--- src/rtl/perf_frame_rx.sv ---
// perf_frame_rx: reassembles 6-byte cache performance frames from a UART byte stream.
// Frame byte order: L1I miss, L1I access, L1D miss, L1D access, L2 miss, L2 access.
// The last complete frame is held on the field outputs. A one-cycle frame_valid pulse
// marks each completion. frame_err flags a frame where misses exceed accesses, and a
// partial frame that stalls for GAP_CYCLES is dropped with a gap_err pulse.
// Optional feature macro: PERF_HITS_EN adds saturating hit-count outputs (acc - miss).
module perf_frame_rx #(
    parameter int GAP_CYCLES = 1000,
    parameter int CNT_W      = 16
) (
    input  logic             clk,
    input  logic             rst,
    input  logic [7:0]       rx_data,
    input  logic             rx_valid,
    output logic             frame_valid,
    output logic [7:0]       l1i_miss,
    output logic [7:0]       l1i_acc,
    output logic [7:0]       l1d_miss,
    output logic [7:0]       l1d_acc,
    output logic [7:0]       l2_miss,
    output logic [7:0]       l2_acc,
    output logic             frame_err,
    output logic             gap_err,
`ifdef PERF_HITS_EN
    output logic [7:0]       l1i_hit,
    output logic [7:0]       l1d_hit,
    output logic [7:0]       l2_hit,
`endif
    output logic [CNT_W-1:0] frame_cnt
);

    // Timer counts idle cycles 0..GAP_CYCLES-1; the edge seen with TMR_LAST and no byte is the timeout.
    localparam int TMR_W = $clog2(GAP_CYCLES + 1);
    localparam logic [TMR_W-1:0] TMR_LAST = TMR_W'(GAP_CYCLES - 1);
    localparam logic [2:0] IDX_LAST = 3'd5;

    typedef enum logic [0:0] {
        S_IDLE    = 1'b0,
        S_COLLECT = 1'b1
    } state_t;

    // Unsigned 8-bit consistency test for one cache level.
    function automatic logic miss_gt_acc(input logic [7:0] miss, input logic [7:0] acc);
        return (miss > acc);
    endfunction

`ifdef PERF_HITS_EN
    // Hit count for one cache level, clamped at zero for an inconsistent level.
    function automatic logic [7:0] sat_hits(input logic [7:0] acc, input logic [7:0] miss);
        logic [7:0] res;
        if (miss > acc) begin
            res = 8'd0;
        end else begin
            res = acc - miss;
        end
        return res;
    endfunction
`endif

    state_t           state_q;
    logic [2:0]       idx_q;
    logic [TMR_W-1:0] timer_q;
    logic [7:0]       stage_q [0:4];

    logic             frame_valid_q;
    logic [7:0]       l1i_miss_q;
    logic [7:0]       l1i_acc_q;
    logic [7:0]       l1d_miss_q;
    logic [7:0]       l1d_acc_q;
    logic [7:0]       l2_miss_q;
    logic [7:0]       l2_acc_q;
    logic             frame_err_q;
    logic             gap_err_q;
    logic [CNT_W-1:0] frame_cnt_q;

    logic             frame_err_d;
    logic [CNT_W-1:0] frame_cnt_d;

`ifdef PERF_HITS_EN
    logic [7:0]       l1i_hit_q;
    logic [7:0]       l1d_hit_q;
    logic [7:0]       l2_hit_q;
    logic [7:0]       l1i_hit_d;
    logic [7:0]       l1d_hit_d;
    logic [7:0]       l2_hit_d;
`endif

    // Completion-time values, built from the five staged bytes plus the incoming sixth byte.
    always_comb begin
        frame_err_d = miss_gt_acc(stage_q[0], stage_q[1])
                    | miss_gt_acc(stage_q[2], stage_q[3])
                    | miss_gt_acc(stage_q[4], rx_data);
        frame_cnt_d = frame_cnt_q + CNT_W'(1);
`ifdef PERF_HITS_EN
        l1i_hit_d = sat_hits(stage_q[1], stage_q[0]);
        l1d_hit_d = sat_hits(stage_q[3], stage_q[2]);
        l2_hit_d  = sat_hits(rx_data, stage_q[4]);
`endif
    end

    // Frame assembly FSM with gap timeout; all outputs are registered here.
    always_ff @(posedge clk) begin
        if (rst) begin
            state_q       <= S_IDLE;
            idx_q         <= 3'd0;
            timer_q       <= '0;
            for (int i = 0; i < 5; i++) begin
                stage_q[i] <= 8'd0;
            end
            frame_valid_q <= 1'b0;
            l1i_miss_q    <= 8'd0;
            l1i_acc_q     <= 8'd0;
            l1d_miss_q    <= 8'd0;
            l1d_acc_q     <= 8'd0;
            l2_miss_q     <= 8'd0;
            l2_acc_q      <= 8'd0;
            frame_err_q   <= 1'b0;
            gap_err_q     <= 1'b0;
            frame_cnt_q   <= '0;
`ifdef PERF_HITS_EN
            l1i_hit_q     <= 8'd0;
            l1d_hit_q     <= 8'd0;
            l2_hit_q      <= 8'd0;
`endif
        end else begin
            // Both strobes default low so each lasts exactly one cycle.
            frame_valid_q <= 1'b0;
            gap_err_q     <= 1'b0;
            case (state_q)
                S_IDLE: begin
                    timer_q <= '0;
                    if (rx_valid) begin
                        stage_q[0] <= rx_data;
                        idx_q      <= 3'd1;
                        state_q    <= S_COLLECT;
                    end else begin
                        idx_q      <= 3'd0;
                    end
                end
                S_COLLECT: begin
                    if (rx_valid) begin
                        // A byte always wins over a coincident timeout.
                        timer_q <= '0;
                        if (idx_q == IDX_LAST) begin
                            l1i_miss_q    <= stage_q[0];
                            l1i_acc_q     <= stage_q[1];
                            l1d_miss_q    <= stage_q[2];
                            l1d_acc_q     <= stage_q[3];
                            l2_miss_q     <= stage_q[4];
                            l2_acc_q      <= rx_data;
                            frame_err_q   <= frame_err_d;
                            frame_cnt_q   <= frame_cnt_d;
                            frame_valid_q <= 1'b1;
`ifdef PERF_HITS_EN
                            l1i_hit_q     <= l1i_hit_d;
                            l1d_hit_q     <= l1d_hit_d;
                            l2_hit_q      <= l2_hit_d;
`endif
                            idx_q         <= 3'd0;
                            state_q       <= S_IDLE;
                        end else begin
                            stage_q[idx_q] <= rx_data;
                            idx_q          <= idx_q + 3'd1;
                        end
                    end else if (timer_q == TMR_LAST) begin
                        // Stalled partial frame: drop it, leave the held frame untouched.
                        gap_err_q <= 1'b1;
                        timer_q   <= '0;
                        idx_q     <= 3'd0;
                        state_q   <= S_IDLE;
                    end else begin
                        timer_q   <= timer_q + TMR_W'(1);
                    end
                end
                default: begin
                    state_q <= S_IDLE;
                    idx_q   <= 3'd0;
                    timer_q <= '0;
                end
            endcase
        end
    end

    assign frame_valid = frame_valid_q;
    assign l1i_miss    = l1i_miss_q;
    assign l1i_acc     = l1i_acc_q;
    assign l1d_miss    = l1d_miss_q;
    assign l1d_acc     = l1d_acc_q;
    assign l2_miss     = l2_miss_q;
    assign l2_acc      = l2_acc_q;
    assign frame_err   = frame_err_q;
    assign gap_err     = gap_err_q;
    assign frame_cnt   = frame_cnt_q;
`ifdef PERF_HITS_EN
    assign l1i_hit     = l1i_hit_q;
    assign l1d_hit     = l1d_hit_q;
    assign l2_hit      = l2_hit_q;
`endif

endmodule
--- config.mk ---
export PLATFORM = asap7
export DESIGN_NAME = perf_frame_rx
export DESIGN_NICKNAME = d
export VERILOG_FILES = /design/src/rtl/perf_frame_rx.sv
export SDC_FILE = /design/constraint.sdc
export NUM_CORES = 1
export LEC_CHECK = 0
export BUFFER_PORTS_ARGS = -buffer_cell BUFx2_ASAP7_75t_R
export CELL_PAD_IN_SITES_DETAIL_PLACEMENT = 1
export CELL_PAD_IN_SITES_GLOBAL_PLACEMENT = 1
export CORE_MARGIN = 1.2
export CORE_UTILIZATION = 41
export CORNER = TC
export DETAILED_ROUTE_END_ITERATION = 7
export PLACE_DENSITY_LB_ADDON = 0.1
export SLEW_MARGIN = 20
export SYNTH_ARGS = -nofsm -noshare
export SYNTH_HDL_FRONTEND = slang
export SYNTH_SLANG_ARGS = --single-unit
export TNS_END_PERCENT = 10
--- constraint.sdc ---
# times in ps, capacitances in fF
create_clock -name clk -period 730 [get_ports clk]
set_clock_uncertainty 5 [all_clocks]
set_input_delay 182.5 -clock clk [delete_from_list [all_inputs] [get_ports clk]]
set_output_delay 182.5 -clock clk [all_outputs]
set_load 5 [all_outputs]
==> impl_metrics.toml, run 1 <==
[run_status]
run_status = "complete, no violations"

[die]
die_w_um = 16.3
die_y_um = 16.3
placementRows = 50
initial_core_util_pct = 42.3
io_pins = 78
fp.coreArea_sq_um = 187
die_area_sq_um = 265

[sta]
clock.fmax_ghz = 2.44
hold_violations = 0
holdWs_ps = 64.1
finalCritPeriodShare_pct = 56.2
worst_pin_slew_ps = 167
final.min_clock_period_ps = 410
drv_slew = 0
grt_setup_unrepaired = "no"
finalSetupTns_ps = 0
slew_headroom_pct = 47.9
setup_viol_count_final = 0

[clock_tree]
postCtsHoldBufs = 0
cts_setup_buffers = 0
cts_resized = 0
root_buffer = "BUFx4"
clock_path_buffers = 2
cts.clk_slew.worst_paths_ps = 14
clk_latency_ps = 82
cts_buffers = 17
htree_num_levels = 4
cts_tree = "built"
cts.sinks = 121

[synth]
syn_inst = 600
syn_area_sq_um = 79.0
synth.avg_cell_area_sq_um = 0.132
yosys_most_used_dff = "DFFHQNx1"
synth_seq_cells = 121
synthTopCellsByArea = "DFFHQNx1, OA211x2, NAND2x1, OAI21x1, INVx1"
ys_seq_area_share_pct = 44.7
syn_nets = 611
synth-async-reset-ratio_pct = 0
synth_area_leader_cell = "DFFHQNx1"
yosysUniqueCellTypes = 29
synth_top_area_share_pct = 44.7
yosysWarnings = 1

[grt]
grt_pass1_vias = 5201
grt_max_degree = 69
overflow = 0
grt_pass1_wl_um = 2490
grtUsageTotal_pct = 7.32

[power]
vdd_drop_max_uv = 1230
power.total_uw = 421
leakagePower_uw = 0.0936
powerDensity_nw_per_um2 = 4680

[placed_design]
io_buffers = 77
postPlaceCellArea_sq_um = 85.4
dp_hpwl_um = 1100
globalplace.congestion = 0.520

[cells_and_area]
antenna_cells = 0
final_util_pct = 48.3
drive_gt1_share_pct = 40.4
fill_cells = 1228
finalInstanceArea_sq_um = 90.0
area_growth_pct = 14.0
fin_nets = 676

[detailed_routing]
drtAntennaViolNets = 0
wl_um = 1540
firstDrtPassIters = 3
first_iter_violations = 91
vias = 5261
drcViolationCount = 0
wl_per_cell_um = 1.99
viasPerCell = 6.80

[worst_setup_path]
crit_path_max_fanout = 9
worstPathArrival_ps = 476
worst-setup-path-type = "in -> reg"
endpoint_kind = "flop"
required_ps = 796
crit_path_start_kind = "primary input"

[hold_path]
worstHoldPathType = "reg -> reg"

[flow_run]
cap_violations = 0
==> path summary, 6_finish.rpt <==
path           startpoint       endpoint  slack, ps  cells past startpoint
max reg2reg      idx_q[1]  frame_cnt[15]        360                      6
min reg2reg  frame_cnt[7]   frame_cnt[8]         64                      2
max              rx_valid  frame_cnt[15]        320                      7
min          frame_cnt[7]   frame_cnt[8]         64                      2
==> metal layers <==
metal | global-route usage, % | part of all wire [%] | wire length, um | vias up
M1 | - | - | - | 2123
M2 | 15.6 | 41 | 638 | 2888
M3 | 14.7 | 48 | 745 | 193
M4 | 2.88 | 6.7 | 104 | 57
M5 | 2.47 | 3.4 | 52 | 0
M6 | 0 | 0 | 0 | 0
M7 | 0 | 0 | 0 | -
==> flip-flops by register name, indices dropped and copies added, names as in the netlist <==
name         count
frame_cnt       16
frame_err        1
frame_valid      1
gap_err          1
idx_q            3
l1d_acc          8
l1d_miss         8
l1i_acc          8
l1i_miss         8
l2_acc           8
l2_miss          8
stage_q         40
state_q          1
timer_q         10
==> per-stage QoR <==
stage          instances  setup slack, ps
6_report             774              320
3_3_place_gp         746              245
4_1_cts              774              323
5_1_grt              774              315
3_5_place_dp         746              240
2_1_floorplan        600              290
==> where the power goes <==
part           switching (uW)  internal [uW]  total (uW)
Combinational            10.4           9.40        19.9
Clock                    74.3            124         198
Sequential               3.03            200         203
==> critical path: stages <==
cell and delay, ps:
BUFx2 23, INVx1 16, OR5x1 64, OR5x1 78, OR5x1 63, XNOR2x1 27
AND2x4 20
==> placed cells by master (no fill, tap or decap) <==
master / count
DFFHQNx1: 121
INVx1: 101
BUFx2: 80
OA211x2: 58
NAND2x1: 56
OAI21x1: 39
OA21x2: 38
XNOR2x2: 23
OR3x1: 21
AND3x1: 20
OR2x2: 18
BUFx10: 18
AND2x2: 14
OR4x1: 11
AO21x1: 11
OR5x1: 5
BUFx4f: 5
XOR2x2: 4
AO22x1: 4
MAJx2: 4
AND4x1: 3
BUFx3: 3
AO32x1: 2
AOI221x1: 2
OA22x2: 2
AOI22x1: 2
INVx2: 1
AND5x1: 1
AOI21x1: 1
NOR2x1: 1
XNOR2x1: 1
AND2x4: 1
BUFx4: 1
INVx3: 1
BUFx6f: 1
==> logic make-up after synthesis <==
group	Yosys count	share of synthesized area [%]
AO/OA/AOI/OAI	159	22.8
AND/OR/NAND/NOR	151	17.3
buffers and inverters	137	8.89
flip-flops	121	44.7
XOR/XNOR	28	5.70
adder cells (fa/ha/maj)	4	0.664
==> Yosys cell counts (5+ instances only) <==
cell      number
AND2x2        14
AND3x1        20
AO21x1        11
BUFx2         34
DFFHQNx1     121
INVx1        102
NAND2x1       56
OA211x2       58
OA21x2        38
OAI21x1       39
OR2x2         18
OR3x1         21
OR4x1         11
OR5x1          5
XNOR2x2       23
==> cell type report <==
cell class / instances / area (sq um) / area share (%)
inverter: 102 / 4.48 / 4.97
multi-input combinational: 342 / 36.7 / 40.8
clock inverter: 1 / 0.0729 / 0.0810
timing repair buffer: 81 / 6.02 / 6.69
tap: 100 / 2.92 / 3.24
sequential: 121 / 35.3 / 39.2
clock buffer: 27 / 4.58 / 5.08
Power figures use the tool's default switching activity.
==> run 2, diff against run 1 <==
clock period = 350 ps   (was 730 ps; I/O delays follow)
==> impl_metrics.toml, run 2 (same netlist as run 1, synthesis figures left out) <==
[detailed_routing]
wl_per_cell_um = 2.03
dr_wl_m3_um = 801
drtAntennaViolNets = 0
drt-m2-wl_um = 658
wl_um = 1610
drcViolationCount = 0
firstDrtPassIters = 3
vias = 5369
wl_m4_um = 107
viasPerCell = 6.75
first_iter_violations = 146

[worst_setup_path]
path_depth = 6
crit_buf_inv = 0
crit_path_start_kind = "flop"
ff2ff_path_depth = 6
crit_path_max_fanout = 8
crit_family = "simple AND/OR/NAND/NOR gates"
endpoint_kind = "flop"
worstPathArrival_ps = 402
required_ps = 422
crit_chain = "OR2x2 -> OR5x1 -> OR5x1 -> OR5x1 -> XNOR2x1 -> AND2x4"
cp_common_cell = "OR5x1"
worst-setup-path-type = "reg -> reg"
crit_slowest_cell = "OR5x1"
slowest_delay_ps = 72

[sta]
setup_viol_count_final = 0
drv_slew = 0
clock.fmax_ghz = 3.03
holdWs_ps = 37.2
finalSetupTns_ps = 0
worst_pin_slew_ps = 147
grt_setup_unrepaired = "no"
final.min_clock_period_ps = 330
slew_headroom_pct = 54.1
fin_ws_ps = 20.4
finalCritPeriodShare_pct = 94.2
hold_violations = 0

[hold_path]
min_path_cells = 2
worstHoldPathType = "in -> reg"

[grt]
overflow = 0
grtUsageTotal_pct = 7.64
grt_max_degree = 41
grt_pass1_wl_um = 2590
grt_pass1_vias = 5197

[die]
die_area_sq_um = 265
placementRows = 50
initial_core_util_pct = 42.3
io_pins = 78
die_w_um = 16.3
fp.coreArea_sq_um = 187
die_y_um = 16.3

[power]
leakagePower_uw = 0.0980
powerDensity_nw_per_um2 = 10100
vdd_drop_max_uv = 3460

[clock_tree]
cts_resized = 0
cts_setup_buffers = 0
clock_path_buffers = 2
htree_num_levels = 4
postCtsHoldBufs = 0
cts.clk_slew.worst_paths_ps = 15
root_buffer = "BUFx4"
cts_buffers = 17
cts_tree = "built"
cts.sinks = 121
clk_latency_ps = 85

[placed_design]
dp_hpwl_um = 1150
dp_cells = 763
postPlaceCellArea_sq_um = 86.9
globalplace.congestion = 0.532
io_buffers = 77
dp_slack_ps = -12.4

[flow_run]
cap_violations = 0

[cells_and_area]
drive_gt1_share_pct = 42.2
multi_input_comb_area_sq_um = 36.7
layout_common_cells = "DFFHQNx1, INVx1, BUFx2"
largest_reg_flops = 40
regMostFlops = "stage_q"
final_common_cell = "DFFHQNx1"
finalNonFillerCells = 795
antenna_cells = 0
fin_nets = 693
area_growth_pct = 16.9
regArea_sq_um = 35.3
finalInstanceArea_sq_um = 92.3
fill_cells = 1246

[run_status]
run_status = "complete, no violations"
==> run 2: layer usage <==
layer,vias up,global-route usage (%),part of all wire [%]
M5,0,2.30,2.7
M2,2950,16.3,41
M6,0,0,0
M4,59,2.80,6.6
M1,2161,-,-
M3,199,15.7,50
M7,-,0,0
==> run 2: through the flow <==
stage,total power [uW],utilization [%]
2_1_floorplan,469,-
3_3_place_gp,479,46.6
3_5_place_dp,479,46.6
4_1_cts,939,49.5
5_1_grt,955,49.5
6_report,932,49.5
==> run 2: power by group <==
group / internal [uW] / switching [uW]
registers: 416 / 5.68
logic: 21.1 / 23.1
clock network: 278 / 188
==> run 2: worst paths after layout <==
check | start | endpoint | slack, ps
worst max-delay path | idx_q[0] | frame_cnt[15] | 20
worst min-delay path | rx_data[5] | stage_q[0][5] | 37
worst max register to register | idx_q[0] | frame_cnt[15] | 20
worst min register to register | frame_cnt[14] | frame_cnt[14] | 65
==> run 2: worst reg2reg max path: stages (launching register included) <==
cell and delay (ps):
DFFHQNx1 54, OR2x2 30, OR5x1 52, OR5x1 72, OR5x1 63, XNOR2x1 26
AND2x4 19
==> run 2: layout make-up <==
class	instances	area share, %
clock buffers	20	4.72
multi-input cells	342	39.7
inverters	102	4.85
clock inverters	12	1.12
flip-flops and latches	121	38.2
well taps	100	3.16
repair buffers	98	8.20
